## config.mk

```make
export PLATFORM = ihp-sg13g2
export DESIGN_NAME = uart_tx_fifo
export DESIGN_NICKNAME = d
export VERILOG_FILES = /design/src/rtl/uart_pkg.sv /design/src/rtl/sync_fifo.sv /design/src/rtl/uart_tx_fifo.sv
export SDC_FILE = /design/constraint.sdc
export NUM_CORES = 1
export LEC_CHECK = 0
export BUFFER_PORTS_ARGS = -buffer_cell sg13g2_buf_4
export CORE_MARGIN = 20
export CORE_UTILIZATION = 55
export CTS_CLUSTER_SIZE = 4
export DETAILED_ROUTE_END_ITERATION = 6
export PLACE_DENSITY = 0.74
export SETUP_SLACK_MARGIN = 0.05
export SKIP_LAST_GASP = 1
export SLEW_MARGIN = 20
export SYNTH_ARGS = -nofsm -noshare
export SYNTH_HDL_FRONTEND = slang
export SYNTH_HIERARCHICAL = 1
export SYNTH_SLANG_ARGS = --single-unit
```

## constraint.sdc

```tcl
create_clock -name fpga_sysclk -period 2.3 [get_ports fpga_sysclk]
set_input_delay 0.115 -clock fpga_sysclk [delete_from_list [all_inputs] [get_ports fpga_sysclk]]
set_output_delay 0.115 -clock fpga_sysclk [all_outputs]
set_load 0.01 [all_outputs]
```

## src/rtl/uart_pkg.sv

```systemverilog
// rtl/uart_pkg.sv - shared state type, bit-count constants and parity helper for the UART transmitter
package uart_pkg;

    typedef enum logic [2:0] {
        IDLE   = 3'd0,
        START  = 3'd1,
        DATA   = 3'd2,
        PARITY = 3'd3,
        STOP   = 3'd4
    } tx_state_t;

    localparam int DATA_BITS = 8;
    localparam int BIT_IDX_W = $clog2(DATA_BITS);

    function automatic logic even_parity(input logic [DATA_BITS-1:0] d);
        return ^d;
    endfunction

endpackage

```

## src/rtl/sync_fifo.sv

```systemverilog
// rtl/sync_fifo.sv - first-word-fall-through synchronous FIFO, power-of-2 depth
// Storage is deliberately left out of reset; only pointers and occupancy are cleared.
module sync_fifo #(
    parameter int WIDTH = 8,
    parameter int DEPTH = 16
) (
    input  logic                   clk,
    input  logic                   rst_n,
    input  logic [WIDTH-1:0]       s_tdata,
    input  logic                   s_tvalid,
    output logic                   s_tready,
    output logic [WIDTH-1:0]       m_tdata,
    output logic                   m_tvalid,
    input  logic                   m_tready,
    output logic [$clog2(DEPTH):0] level
);
    localparam int AW = $clog2(DEPTH);
    localparam int LW = AW + 1;

    logic [WIDTH-1:0] mem [DEPTH];
    logic [AW-1:0]    wr_ptr_q, wr_ptr_d;
    logic [AW-1:0]    rd_ptr_q, rd_ptr_d;
    logic [LW-1:0]    level_q, level_d;
    logic             push;
    logic             pop;

    assign s_tready = (level_q != LW'(DEPTH));
    assign m_tvalid = (level_q != '0);
    assign m_tdata  = mem[rd_ptr_q];
    assign level    = level_q;
    assign push     = s_tvalid && s_tready;
    assign pop      = m_tready && m_tvalid;

    // Pointers wrap by natural overflow because DEPTH is a power of 2.
    always_comb begin
        wr_ptr_d = wr_ptr_q;
        rd_ptr_d = rd_ptr_q;
        level_d  = level_q;
        if (push) begin
            wr_ptr_d = wr_ptr_q + AW'(1);
        end
        if (pop) begin
            rd_ptr_d = rd_ptr_q + AW'(1);
        end
        case ({push, pop})
            2'b10:   level_d = level_q + LW'(1);
            2'b01:   level_d = level_q - LW'(1);
            default: level_d = level_q;
        endcase
    end

    always_ff @(posedge clk or negedge rst_n) begin
        if (!rst_n) begin
            wr_ptr_q <= '0;
            rd_ptr_q <= '0;
            level_q  <= '0;
        end else begin
            wr_ptr_q <= wr_ptr_d;
            rd_ptr_q <= rd_ptr_d;
            level_q  <= level_d;
        end
    end

    always_ff @(posedge clk) begin
        if (push) begin
            mem[wr_ptr_q] <= s_tdata;
        end
    end

endmodule

```

## src/rtl/uart_tx_fifo.sv

```systemverilog
// rtl/uart_tx_fifo.sv - FIFO-buffered 8N1 UART transmitter; define UART_TX_PARITY_EN for 8E1 framing
module uart_tx_fifo
    import uart_pkg::*;
#(
    parameter int CLK_HZ     = 100000000,
    parameter int BAUD       = 115200,
    parameter int FIFO_DEPTH = 16
) (
    input  logic                        fpga_sysclk,
    input  logic                        rst_fpga_,
    input  logic [7:0]                  in_data,
    input  logic                        in_valid,
    output logic                        in_ready,
    output logic                        uart_txd,
    output logic                        busy,
    output logic [$clog2(FIFO_DEPTH):0] level
);
    localparam int                   DIV      = CLK_HZ / BAUD;
    localparam int                   CW       = (DIV > 2) ? $clog2(DIV) : 1;
    localparam logic [CW-1:0]        DIV_M1   = CW'(DIV - 1);
    localparam logic [BIT_IDX_W-1:0] LAST_BIT = BIT_IDX_W'(DATA_BITS - 1);

    if (DIV < 2) begin : g_bad_div
        $error("uart_tx_fifo: CLK_HZ/BAUD must be at least 2");
    end
    if (FIFO_DEPTH < 2 || (FIFO_DEPTH & (FIFO_DEPTH - 1)) != 0) begin : g_bad_depth
        $error("uart_tx_fifo: FIFO_DEPTH must be a power of 2, at least 2");
    end

    tx_state_t              state_q, state_d;
    logic [CW-1:0]          cnt_q, cnt_d;
    logic [BIT_IDX_W-1:0]   bit_idx_q, bit_idx_d;
    logic [DATA_BITS-1:0]   shift_q, shift_d;
    logic                   txd_q, txd_d;
`ifdef UART_TX_PARITY_EN
    logic                   parity_q, parity_d;
`endif

    logic [DATA_BITS-1:0]   fifo_tdata;
    logic                   fifo_tvalid;
    logic                   fifo_pop;
    logic                   bit_done;
    logic                   start_frame;

    sync_fifo #(
        .WIDTH (DATA_BITS),
        .DEPTH (FIFO_DEPTH)
    ) u_fifo (
        .clk      (fpga_sysclk),
        .rst_n    (rst_fpga_),
        .s_tdata  (in_data),
        .s_tvalid (in_valid),
        .s_tready (in_ready),
        .m_tdata  (fifo_tdata),
        .m_tvalid (fifo_tvalid),
        .m_tready (fifo_pop),
        .level    (level)
    );

    assign bit_done = (cnt_q == '0);
    assign uart_txd = txd_q;
    assign busy     = (state_q != IDLE) || (level != '0);

    always_comb begin
        state_d     = state_q;
        cnt_d       = cnt_q;
        bit_idx_d   = bit_idx_q;
        shift_d     = shift_q;
        txd_d       = txd_q;
        fifo_pop    = 1'b0;
        start_frame = 1'b0;
`ifdef UART_TX_PARITY_EN
        parity_d    = parity_q;
`endif
        case (state_q)
            IDLE: begin
                start_frame = fifo_tvalid;
            end
            START: begin
                if (!bit_done) begin
                    cnt_d = cnt_q - CW'(1);
                end else begin
                    state_d   = DATA;
                    cnt_d     = DIV_M1;
                    bit_idx_d = '0;
                    txd_d     = shift_q[0];
                end
            end
            DATA: begin
                if (!bit_done) begin
                    cnt_d = cnt_q - CW'(1);
                end else begin
                    cnt_d = DIV_M1;
                    if (bit_idx_q == LAST_BIT) begin
`ifdef UART_TX_PARITY_EN
                        state_d = PARITY;
                        txd_d   = parity_q;
`else
                        state_d = STOP;
                        txd_d   = 1'b1;
`endif
                    end else begin
                        bit_idx_d = bit_idx_q + BIT_IDX_W'(1);
                        shift_d   = shift_q >> 1;
                        txd_d     = shift_q[1];
                    end
                end
            end
`ifdef UART_TX_PARITY_EN
            PARITY: begin
                if (!bit_done) begin
                    cnt_d = cnt_q - CW'(1);
                end else begin
                    state_d = STOP;
                    cnt_d   = DIV_M1;
                    txd_d   = 1'b1;
                end
            end
`endif
            STOP: begin
                if (!bit_done) begin
                    cnt_d = cnt_q - CW'(1);
                end else if (fifo_tvalid) begin
                    start_frame = 1'b1;
                end else begin
                    state_d = IDLE;
                    txd_d   = 1'b1;
                end
            end
            default: begin
                state_d = IDLE;
                txd_d   = 1'b1;
            end
        endcase

        // Popping on the same edge that drives the start bit gives back-to-back frames with no gap.
        if (start_frame) begin
            fifo_pop = 1'b1;
            state_d  = START;
            cnt_d    = DIV_M1;
            shift_d  = fifo_tdata;
            txd_d    = 1'b0;
`ifdef UART_TX_PARITY_EN
            parity_d = even_parity(fifo_tdata);
`endif
        end
    end

    always_ff @(posedge fpga_sysclk or negedge rst_fpga_) begin
        if (!rst_fpga_) begin
            state_q   <= IDLE;
            cnt_q     <= '0;
            bit_idx_q <= '0;
            shift_q   <= '0;
            txd_q     <= 1'b1;
`ifdef UART_TX_PARITY_EN
            parity_q  <= 1'b0;
`endif
        end else begin
            state_q   <= state_d;
            cnt_q     <= cnt_d;
            bit_idx_q <= bit_idx_d;
            shift_q   <= shift_d;
            txd_q     <= txd_d;
`ifdef UART_TX_PARITY_EN
            parity_q  <= parity_d;
`endif
        end
    end

endmodule
```

[After elaboration in Yosys (flattened, before gate mapping)]
Memories as Yosys holds them, arrays and structs flattened.
Cells that the tools add are included.
Word-level totals
  bits of input ports: 11
  memories kept: 1
  memory bits (writable): 128
  logic and storage cells: 84
  register bits: 38
  output and inout port bits: 8
Cells by class
  eq/ne operators: 18
  mux-type cells: 33
  $add $sub $neg: 6
  reduce and logical (&&, ||, !) cells: 18
Memory list
  u_fifo.mem: depth 16, width 8, read ports 1, clocked after memory_dff 0, wr ports 1, RTL line sync_fifo.sv:20  | logic [WIDTH-1:0] mem [DEPTH];
Operators by type and width (count)
  $mux 8: 4
  $mux 10: 3
  $mux 3: 9
  $pmux 10 s2: 1
  $ne 3x3->1 const B: 6
  $pmux 3 s4: 1
  $mux 1: 11
  $logic_not 10->1: 1
  $ne 2x2->1 const B: 5
  $pmux 5 s2: 1
  $sub 10x1->10 const B: 1
  $add 4x1->4 const B: 2
  $reduce_bool 2->1: 4
  $eq 3x3->1 const B: 2
  $pmux 3 s2: 1
  $reduce_and 6->1: 1
  $reduce_bool 3->1: 2
  $add 5x1->5 const B: 1
  $ne 5x5->1 const B: 1
  $reduce_and 5->1: 1
  $reduce_bool 5->1: 1
  $sub 5x1->5 const B: 1
  $pmux 1 s4: 1
  $reduce_and 4->1: 1
  other kinds (12): 13

[Longest topological paths before layout]
Gate-level depths: netlist of the first run.
  depth in word-level cells: 8
  depth in mapped cells: 12
  mapped depth without buffers: 10

[Cells and area by module]
The synthesis of the first run kept the hierarchy.
By module, submodules not included
  sync_fifo: sequential area each 6907.4 um^2, times used 1, area each 12399.4 um^2, cells an instance 471
  uart_tx_fifo: sequential area each 1224.7 um^2, times used 1, area each 2665.1 um^2, cells an instance 167

[Least setup slack after synthesis of the first run]
OpenSTA, ideal clock, no wires.
  path type: register to register
  start: register u_fifo.level_q[0], in the netlist u_fifo/level[0]
  end: register u_fifo.level_q[4], in the netlist u_fifo/level[4]
  required time: 2.178 ns
  period minus slack after synthesis: 1.664 ns
  setup time: 0.122 ns
  cell stages (with the launch flop): 13
  setup slack: 0.636 ns
  arrival: 1.542 ns
  path buffers: 2
  path through: dfrbpq_1 > buf_16 > nor4_2 > nand2_1 > nand2_1 > a21o_2 > inv_8 > buf_1 > nor2b_1 > and3_1 > nand3_1 > nand3_1 > o21ai_1
Between the ends
  cells in the longest elaborated chain, start to end: 8
  elaborated cells on any way between the ends: 14
  classes of those cells: 2 x add/sub; 3 x eq/ne; 5 x mux; 4 x reduce/logical
Ends and longest elaborated chain
  start, declared: RTL line sync_fifo.sv:23  | logic [LW-1:0] level_q, level_d;
  start signal, assigned: RTL line sync_fifo.sv:60  | level_q <= level_d;
  $reduce_bool 5->1 (*): RTL line sync_fifo.sv:28  | assign m_tvalid = (level_q != '0);
  named net fifo_tvalid: RTL line uart_tx_fifo.sv:40  | logic fifo_tvalid;
  $mux 1: RTL line uart_tx_fifo.sv:123  | end else if (fifo_tvalid) begin
  $mux 1: RTL line uart_tx_fifo.sv:121  | if (!bit_done) begin
  $pmux 1 s2 (*): RTL line uart_tx_fifo.sv:75  | case (state_q)
  $mux 1 (*): RTL line uart_tx_fifo.sv:137  | if (start_frame) begin
  named net fifo_pop: RTL line uart_tx_fifo.sv:41  | logic fifo_pop;
  $logic_and 1x1->1 (*): RTL line sync_fifo.sv:32  | assign pop = m_tready && m_tvalid;
  $eq 2x1->1 / $eq 2x2->1 (equally long branches): RTL line sync_fifo.sv:45  | case ({push, pop})
  $pmux 5 s2 / $reduce_bool 2->1 (equally long branches)
The timed path passes the listed nets; every way through them passes the cells marked *.
A chain may end at the register's enable or synchronous reset.

[Worst setup path in the final report of the first run]
  start: register u_fifo.level_q[2], in the netlist u_fifo/level[2]
  end: register u_fifo.level_q[4], in the netlist u_fifo/level[4]
Same word-level chain as after synthesis.

==> results of run 1 <==
[routing by layer]
metal | vias to the layer above | track usage (%)
Metal2 | 2396 | 19.8
Metal3 | 62 | 12.5
Metal1 | 2728 | -
Metal5 | - | 0
Metal4 | 0 | 0.0320
[power by group]
| group | internal [uW] | total [uW] | switching, uW |
|---|---|---|---|
| Combinational | 1190 | 1920 | 729 |
| Sequential | 5610 | 6090 | 483 |
| Clock | 2070 | 3010 | 941 |
[tightest hold or removal path, cell delays in order]
cell and delay, ns:
buf_4 0.08, o21ai_1 0.08, xnor2_1 0.07
[worst paths after layout]
kind	startpoint	end	slack [ns]	depth (start not counted)
worst max-delay path	u_fifo/level[2]	u_fifo/level[4]	0.25	12
worst min-delay path	in_valid	u_fifo/level[0]	0.03	3
worst max register to register	u_fifo/level[2]	u_fifo/level[4]	0.25	12
worst min register to register	shift_q[6]	shift_q[5]	0.30	2
max in group asynchronous	rst_fpga_	shift_q[7]	1.24	5
min in group asynchronous	rst_fpga_	u_fifo/level[3]	0.33	2
[synthesized netlist by cell type (all sizes together)]
cell	instances	area, um2
a21o	8	103
a21oi	14	127
a221oi	4	58.1
a22oi	12	130
and2	7	63.5
and3	3	38.1
and4	1	16.3
buf	54	778
dfrbpq	166	8130
dlygate4sd2	8	116
inv	20	122
mux2	142	2580
mux4	32	1220
nand2	28	203
nand2b	9	81.6
nand3	14	127
nand3b	3	38.1
nand4	3	32.7
nor2	29	221
nor2b	10	90.7
nor3	19	194
nor4	7	98.0
o21ai	26	236
or2	2	20.0
or4	2	29.0
tiehi	1	7.26
xnor2	11	160
xor2	3	43.5
[state kept, by name, indices dropped and copies added, names as in the netlist]
register	flops
bit_idx_q	3
cnt_q	10
shift_q	8
state_q	3
u_fifo/level	5
u_fifo/mem	128
u_fifo/rd_ptr_q	4
u_fifo/wr_ptr_q	4
uart_txd	1
[area by class of cell]
class	instances	area share, %
Multi-Input combinational cell	389	33.8
Tie cell	128	5.32
Clock buffer	49	8.61
Clock inverter	6	0.187
Timing Repair Buffer	86	4.80
Inverter	20	0.696
Sequential cell	166	46.6
[metrics by stage]
step	instance area [um2]	std cells	util, %
after floorplan	16000	765	-
after global placement	15800	780	58.8
after detailed placement	15800	780	58.8
after CTS	17500	844	65.1
after global routing	17500	844	65.1
final	17500	844	65.1
[placed cells by master (no fill, tap or decap), types with 3 or more instances in the layout]
cell	Yosys	routed
nor3_2	3	3
nor3_1	16	16
nand2_1	28	28
nand3b_1	3	3
nor2b_1	10	10
tiehi	1	128
a221oi_1	4	4
nand3_1	14	14
buf_16	1	16
xor2_1	3	3
buf_8	11	33
inv_1	19	25
a21o_1	7	7
xnor2_1	11	11
nand2b_1	9	9
nand4_1	3	3
o21ai_1	26	26
a21oi_1	14	14
nor2_2	3	3
dfrbpq_1	166	166
and2_1	7	7
nor2_1	26	26
a22oi_1	12	12
nor4_1	5	5
buf_4	22	18
dlygate4sd3_1	0	9
and3_1	3	3
mux2_1	141	141
mux4_1	32	32
buf_1	15	58
[kinds of logic after synthesis]
group / after synthesis / synth area share [%]
AOI/OAI and AO/OA: 64 / 4.34
xor gates and xnor gates: 14 / 1.35
buffers and inverters: 82 / 6.74
DFF: 166 / 54.0
muxes: 174 / 25.2
other: 1 / 0.0482
and+or+nand+nor: 137 / 8.32
[timing repair]
action | in CTS | in global routing
endpoints found under the hold margin | 21 | 0
gates resized for setup | 0 | 0
hold buffers | 9 | 0
==> flow_metrics.tcl, run 1 <==
set metrics [dict create \
    status "finished, violations left" \
    violations "max-fanout violations" \
    cp-start-kind "flip-flop" \
    ir_drop_uv 7050 \
    period_share_pct 89.3 \
    drt-metal2-wl_um 13300 \
    drive_gt1_share_pct 9.60 \
    dr_wl_metal4_um 246 \
    track_usage_pct 7.86 \
    clockBufferDepth 3 \
    drc 0 \
    cts_tree "built" \
    vias 5186 \
    path_cells "buf_1 -> nor4_2 -> nand2_1 -> nand2_1 -> a21o_2 -> inv_8 -> buf_1 -> nor2b_1 -> and3_1 -> nand3_1 -> nand3_1 -> o21ai_1" \
    port_buffers 18 \
    wl_per_cell_um 28.6 \
    first_pass_iters 5 \
    fin_skew_ns 0.0101 \
    power.static_leakage_uw 0.713 \
    ant_nets 0 \
    tap_cells 0 \
    postRouteWirelength_um 24100 \
    grt_antenna_before_repair 0 \
    initial_utilization_pct 56.1 \
    dp_hpwl_um 17500 \
    synth_seq_area_share_pct 54.0 \
    rows 43 \
    fp.dieH_um 206 \
    finalHoldViolCount 0 \
    relSlewSlack_pct 56.0 \
    chipWidth_um 206 \
    ys_ff_latch 166 \
    drtIter0Drc 240 \
    area_growth_pct 15.9 \
    worstSetupEndpointType "flip-flop" \
    ctsHtreeMaxLevel 5 \
    multi_input_area_um2 5910 \
    cp_max_fo 8 \
    cpPeakStageDelay_ns 0.36 \
    seq_area_um2 8130 \
    grt_pass1_vias 5602 \
    dr_wl_metal3_um 10600 \
    fmax_mhz 487 \
    place_ws_ns 0.307 \
    clockRootBuffer "buf_8" \
    hp-class "in -> reg" \
    p_per_area_nw_per_um2 631 \
    routabilityCongestion 0.480 \
    required_ns 2.54 \
    finalSetupViolCount 0 \
    viasPerCell 6.14 \
    avgSynthCellArea_um2 23.6 \
    coreArea_um2 26800 \
    crit_family "simple AND/OR/NAND/NOR gates" \
    top_layer "Metal4" \
    cts_buffers 49 \
    insertion_delay_ns 0.38 \
    whs_ns 0.0273 \
    grt_max_degree 17 \
    crit_arrival_ns 2.30 \
    num_io_pins 19 \
    worst_slew_pin_slew_ns 1.10 \
    cts_setup_buffers 0 \
    path_clk_slew_ns 0.02 \
    critPathBufInv 3 \
    rsz0062_at_grt "no" \
    final_nets 851 \
    drv_fanout 1 \
    syn_area_um2 15100 \
    drv_slew 0 \
    cap_violations 0 \
    timing.final.ws_setup_ns 0.246 \
    cts.sinks 166 \
    overflow 0 \
    fin_total_pwr_uw 11000 \
    synthCells 638 \
    fp.dieArea_um2 42200 \
    crit_slowest_cell "nor4_2" \
    yosysWarnings 4 \
    synth_cell_types 39 \
    path_class "reg -> reg" \
    antenna_cells 0 \
    grt_first_pass_wirelength_um 38300 \
    nFillCells 1212 \
    final.setup.tns_ns 0 \
    finalCriticalPeriod_ns 2.05 \
]
No activity file was read; power rests on OpenSTA's default activity.
==> run 2: changes to the inputs <==
==> constraint.sdc (replaced) <==
create_clock -name fpga_sysclk -period 2.3 [get_ports fpga_sysclk]
set_input_delay 0 -clock fpga_sysclk [delete_from_list [all_inputs] [get_ports fpga_sysclk]]
set_output_delay 0 -clock fpga_sysclk [all_outputs]
set_load 0.01 [all_outputs]
==> run 2 against run 1 <==
  * Register-to-register slack better by 0.13 ns
  * Hold slack better by 0.16 ns
  * The run still ends with max-fanout violations unresolved
  * Largest cell class unchanged
  * Final cell count is 0.59% higher
  * Critical path depth stayed put
  * Global-route usage is 0.13 points higher
  * Critical endpoint is now u_fifo/level[3]
  * Largest power group unchanged
==> flow_metrics.tcl, run 2 (synthesis gave the netlist of run 1 again) <==
set metrics [dict create \
    power.static_leakage_uw 0.710 \
    crit_arrival_ns 2.16 \
    rows 43 \
    cts_resized 0 \
    whs_ns 0.186 \
    ant_nets 0 \
    drc 0 \
    drv_fanout 1 \
    coreArea_um2 26800 \
    cp_max_fo 8 \
    overflow 0 \
    r2r_start "u_fifo/level[1]" \
    critical_path.startpoint "u_fifo/level[1]" \
    drive_gt1_share_pct 9.42 \
    violations "max-fanout violations" \
    required_ns 2.54 \
    final_cell_mix "dfrbpq_1, mux2_1, tiehi, buf_1, buf_8" \
    drv_slew 0 \
    finalSetupViolCount 0 \
    worst_slew_pin_slew_ns 1.04 \
    fp.dieH_um 206 \
    ir_drop_uv 5910 \
    grt_pass1_vias 5634 \
    cap_violations 0 \
    worstSetupEndpointType "flip-flop" \
    cts_tree "built" \
    fmax_mhz 520 \
    reg.largest.list "u_fifo/mem x128, cnt_q x10, shift_q x8" \
    ctsHtreeMaxLevel 5 \
    drtIter0Drc 274 \
    period_share_pct 83.6 \
    path_class "reg -> reg" \
    first_pass_iters 5 \
    largest_register_ffs 128 \
    clockBufferDepth 3 \
    chipWidth_um 206 \
    num_io_pins 19 \
    regMostFlops "u_fifo/mem" \
    area_growth_pct 16.2 \
    viasPerCell 6.10 \
    final_nets 856 \
    antenna_cells 0 \
    cp-start-kind "flip-flop" \
    cts_buffers 49 \
    tap_cells 0 \
    grt_first_pass_wirelength_um 38600 \
    grt_antenna_before_repair 0 \
    track_usage_pct 7.99 \
    finalHoldViolCount 0 \
    fp.dieArea_um2 42200 \
    wl_per_cell_um 28.7 \
    insertion_delay_ns 0.37 \
    rsz0062_at_grt "no" \
    p_per_area_nw_per_um2 630 \
    timing.final.ws_setup_ns 0.376 \
    relSlewSlack_pct 58.5 \
    layout_commonest_cell "dfrbpq_1" \
    port_buffers 18 \
    grt_max_degree 17 \
    postRouteWirelength_um 24300 \
    final.setup.tns_ns 0 \
    path_clk_slew_ns 0.03 \
    rr_worst_depth 12 \
    status "finished, violations left" \
    hp-class "in -> async" \
    initial_utilization_pct 56.1 \
    place_ws_ns 0.397 \
    clockRootBuffer "buf_8" \
    cts.sinks 166 \
    routabilityCongestion 0.475 \
    finalCriticalPeriod_ns 1.92 \
    dp_hpwl_um 17800 \
    vias 5179 \
    fin_skew_ns 0.00979 \
]
run 2: per-layer routing:
metal   share of wire [%]  track usage, %  routed length (um)  up-vias
Metal3                 45            12.9               10900       72
Metal5                  0               0                   0        -
Metal4                1.6               0                 394        0
Metal2                 54            19.8               13000     2368
Metal1                  -               -                   -     2739
run 2: final timing paths:
check	end	slack, ns
max	u_fifo/level[3]	0.38
min	u_fifo/level[2]	0.19
max reg2reg	u_fifo/level[3]	0.38
max in group asynchronous	shift_q[5]	1.32
min in group fpga_sysclk	u_fifo/mem[0][6]	0.21
min reg2reg	shift_q[0]	0.30
run 2: layout make-up:
type	count	area, um2
Fill cell	1225	9330
Sequential cell	166	8130
Multi-Input combinational cell	389	5910
Clock buffer	49	1500
Tie cell	128	929
Timing Repair Buffer	91	882
Inverter	20	122
Clock inverter	6	32.7
run 2: report_power, final:
group / switching [uW] / internal [uW]
clock: 945 / 2070
sequential: 511 / 5610
combinational: 712 / 1190
run 2: what timing repair did:
action	4_1_cts	5_1_grt
hold buffers	10	0
hold endpoints to repair	69	0
setup buffers	0	0
run 2: through the flow:
step | total power (uW) | instances | cell area [um2] | util, %
finish | 11000 | 849 | 17500 | 65.2
floorplan | 7610 | 765 | 16000 | -
detailed placement | 8020 | 784 | 15800 | 58.9
global placement | 7900 | 784 | 15800 | 58.9
CTS | 11100 | 849 | 17500 | 65.2
global route | 11400 | 849 | 17500 | 65.2
run 2: critical path: stages (launching register included):
cell,delay [ns]
dfrbpq_1,0.18
buf_1,0.14
nor4_2,0.27
nand2_1,0.26
nand2_1,0.11
a21o_2,0.13
inv_8,0.03
buf_1,0.13
nor2b_1,0.11
and3_1,0.19
xor2_1,0.12
nand2_1,0.07
o21ai_1,0.05
==> run 3: changes to the inputs <==
--- a/config.mk
+++ b/config.mk
@@ -5,12 +5,13 @@
 export SDC_FILE = /design/constraint.sdc
 export NUM_CORES = 1
 export LEC_CHECK = 0
+export ABC_AREA = 1
 export BUFFER_PORTS_ARGS = -buffer_cell sg13g2_buf_4
 export CORE_MARGIN = 20
 export CORE_UTILIZATION = 55
 export CTS_CLUSTER_SIZE = 4
 export DETAILED_ROUTE_END_ITERATION = 6
-export PLACE_DENSITY = 0.74
+export PLACE_DENSITY = 0.75
 export SETUP_SLACK_MARGIN = 0.05
 export SKIP_LAST_GASP = 1
 export SLEW_MARGIN = 20
==> constraint.sdc (replaced) <==
create_clock -name fpga_sysclk -period 2 [get_ports fpga_sysclk]
set_input_delay 0 -clock fpga_sysclk [delete_from_list [all_inputs] [get_ports fpga_sysclk]]
set_output_delay 0 -clock fpga_sysclk [all_outputs]
set_load 0.01 [all_outputs]
==> run 3 against run 2 <==
  * The run still ends with max-fanout violations unresolved
  * Global-route usage rose by 0.63 points
  * Hold slack got worse by 0.16 ns
  * First-iteration DRC count rose by 26%
  * Combinational power fell by 11%
==> flow_metrics.tcl, run 3 <==
set metrics [dict create \
    status "finished, violations left" \
    violations "max-fanout violations" \
    final_nets 1167 \
    path_cells "nor2_2 -> nand4_1 -> nor3_2 -> nand3_1 -> nand2_2 -> nand2_2 -> inv_4 -> nor2b_2 -> nand2_2 -> nand2_1 -> a21oi_2 -> nor2_2 -> nand2_2 -> nand2_2 -> nand2_1 -> nand2_1" \
    syn_area_um2 14600 \
    post_dp_cell_area_um2 16000 \
    fin_skew_ns 0.00525 \
    ant_nets 0 \
    final.setup.tns_ns 0 \
    finalHoldViolCount 0 \
    grt_first_pass_wirelength_um 42200 \
    yosysTopAreaCell "dfrbpq_1" \
    finalSetupViolCount 0 \
    first_pass_iters 4 \
    antenna_cells 0 \
    rows 42 \
    path_class "reg -> reg" \
    drt-metal2-wl_um 13900 \
    reg2reg_slack_ns 0.24 \
    drv_fanout 1 \
    drive_gt1_share_pct 10.1 \
    reg.largest.list "u_fifo/mem x128, cnt_q x10, shift_q x8" \
    nFillCells 1272 \
    crit_arrival_ns 2.02 \
    dr_wl_metal3_um 11800 \
    area_growth_pct 20.9 \
    power.static_leakage_uw 0.616 \
    required_ns 2.25 \
    vias 6812 \
    cap_violations 0 \
    rsz0062_at_grt "yes" \
    largest_register_ffs 128 \
    hp-class "in -> reg" \
    place_ws_ns 0.0571 \
    dr_wl_metal4_um 849 \
    overflow 0 \
    viasPerCell 5.87 \
    cts.sinks 166 \
    tap_cells 0 \
    drv_slew 0 \
    ir_drop_uv 15500 \
    yosysTopAreaCellShare_pct 55.6 \
    ctsHtreeMaxLevel 5 \
    drc 0 \
    postRouteWirelength_um 26500 \
    grt_pass1_vias 6725 \
    synth_seq_area_share_pct 55.6 \
    synth_cell_types 30 \
    relSlewSlack_pct 84.9 \
    synth_commonest_cells "nand2_1, o21ai_1, dfrbpq_1" \
    final_cell_mix "nand2_1, o21ai_1, dfrbpq_1, tiehi, buf_1" \
    routabilityCongestion 0.469 \
    num_io_pins 19 \
    synth.most_common_cell "nand2_1" \
    cp_max_fo 8 \
    clockRootBuffer "buf_8" \
    regMostFlops "u_fifo/mem" \
    grt_antenna_before_repair 0 \
    netlist_top_cells_area "dfrbpq_1, o21ai_1, nand2_1, nand3_1, nand2b_1" \
    timing.final.ws_setup_ns 0.237 \
    port_buffers 18 \
    dp_hpwl_um 19400 \
    path_clk_slew_ns 0.03 \
    grt_max_degree 17 \
    finalCriticalPeriod_ns 1.76 \
    worstSetupEndpointType "flip-flop" \
    drtIter0Drc 346 \
    avgSynthCellArea_um2 16.0 \
    initial_utilization_pct 56.6 \
    period_share_pct 88.1 \
    worst_slew_pin_slew_ns 0.379 \
    p_per_area_nw_per_um2 667 \
    cp-start-kind "flip-flop" \
    yosysWarnings 4 \
    yosys_most_used_dff "dfrbpq_1" \
    chipWidth_um 203 \
    wl_per_cell_um 22.8 \
    cpPeakStageDelay_ns 0.21 \
    crit_slowest_cell "dfrbpq_1" \
    clockBufferDepth 3 \
    synthCells 912 \
    fp.dieH_um 203 \
    cts_buffers 49 \
    ys_ff_latch 166 \
    layout_commonest_cell "nand2_1" \
    cts_tree "built" \
    fp.dieArea_um2 41200 \
    fmax_mhz 567 \
    fin_area_um2 17700 \
    insertion_delay_ns 0.37 \
    crit_top_cell "nand2_2" \
    track_usage_pct 8.62 \
    coreArea_um2 25800 \
]
-- run 3: kinds of logic after synthesis --
logic type	Yosys count	synth area share [%]
multiplexers	2	0.248
AND/OR/NAND/NOR	393	22.2
XOR/XNOR	15	1.49
AO/OA/AOI/OAI	234	15.2
other	1	0.0496
flip-flops	166	55.6
buffers and inverters	101	5.23
-- run 3: layout make-up --
type | count | area, um2 | area share [%]
Tie cell | 128 | 929 | 5.26
Clock buffer | 49 | 1500 | 8.51
Multi-Input combinational cell | 644 | 5720 | 32.4
Sequential cell | 166 | 8130 | 46.0
Clock inverter | 6 | 32.7 | 0.185
Timing Repair Buffer | 119 | 1090 | 6.16
Inverter | 48 | 272 | 1.54
-- run 3: timing repair --
action / CTS / global route
setup buffers: 0 / 2
pin swaps: 0 / 3
endpoints found under the hold margin: 26 / 0
setup endpoints to repair: 2 / 4
gates resized for setup: 1 / 3
hold buffers: 7 / 0
-- run 3: path summary, 6_finish.rpt --
check                                      start                 end  cells past startpoint
worst max-delay path                    cnt_q[0]     u_fifo/level[4]                     16
worst min-delay path                  in_data[1]   u_fifo/mem[11][1]                      4
worst max register to register          cnt_q[0]     u_fifo/level[4]                     16
worst min register to register  u_fifo/mem[9][1]    u_fifo/mem[9][1]                      2
max in group asynchronous              rst_fpga_  u_fifo/wr_ptr_q[0]                      4
min in group asynchronous              rst_fpga_            cnt_q[7]                      2
-- run 3: metal layers --
layer / part of all wire (%) / track usage, % / up-vias
Metal4: 3.2 / 0 / 2
Metal5: 0.030 / 0 / -
Metal1: - / - / 3536
Metal3: 44 / 13.9 / 164
Metal2: 52 / 21.4 / 3110
-- run 3: worst max-delay path, delay by kind of cell (launching register included) --
kind / cells / cell delay [ns]
AND/OR/NAND/NOR: 14 / 1.26
flip-flops: 1 / 0.21
AO/OA/AOI/OAI: 1 / 0.10
buffers and inverters: 1 / 0.07
-- run 3: through the flow --
| step | utilization, % | power, uW | instances | hold WS, ns |
|---|---|---|---|---|
| after floorplan | - | 7780 | 1039 | 0.0970 |
| after global placement | 61.9 | 8220 | 1096 | 0.195 |
| after detailed placement | 61.9 | 8300 | 1096 | 0.193 |
| after CTS | 68.3 | 11800 | 1158 | 0.0171 |
| after global routing | 68.4 | 12300 | 1160 | 0.0336 |
| final | 68.4 | 11800 | 1160 | 0.0254 |
-- run 3: power by group --
| part | switching (uW) | total, uW | internal (uW) |
|---|---|---|---|
| combinational | 947 | 1700 | 757 |
| sequential | 444 | 6610 | 6170 |
| clock | 1100 | 3480 | 2380 |
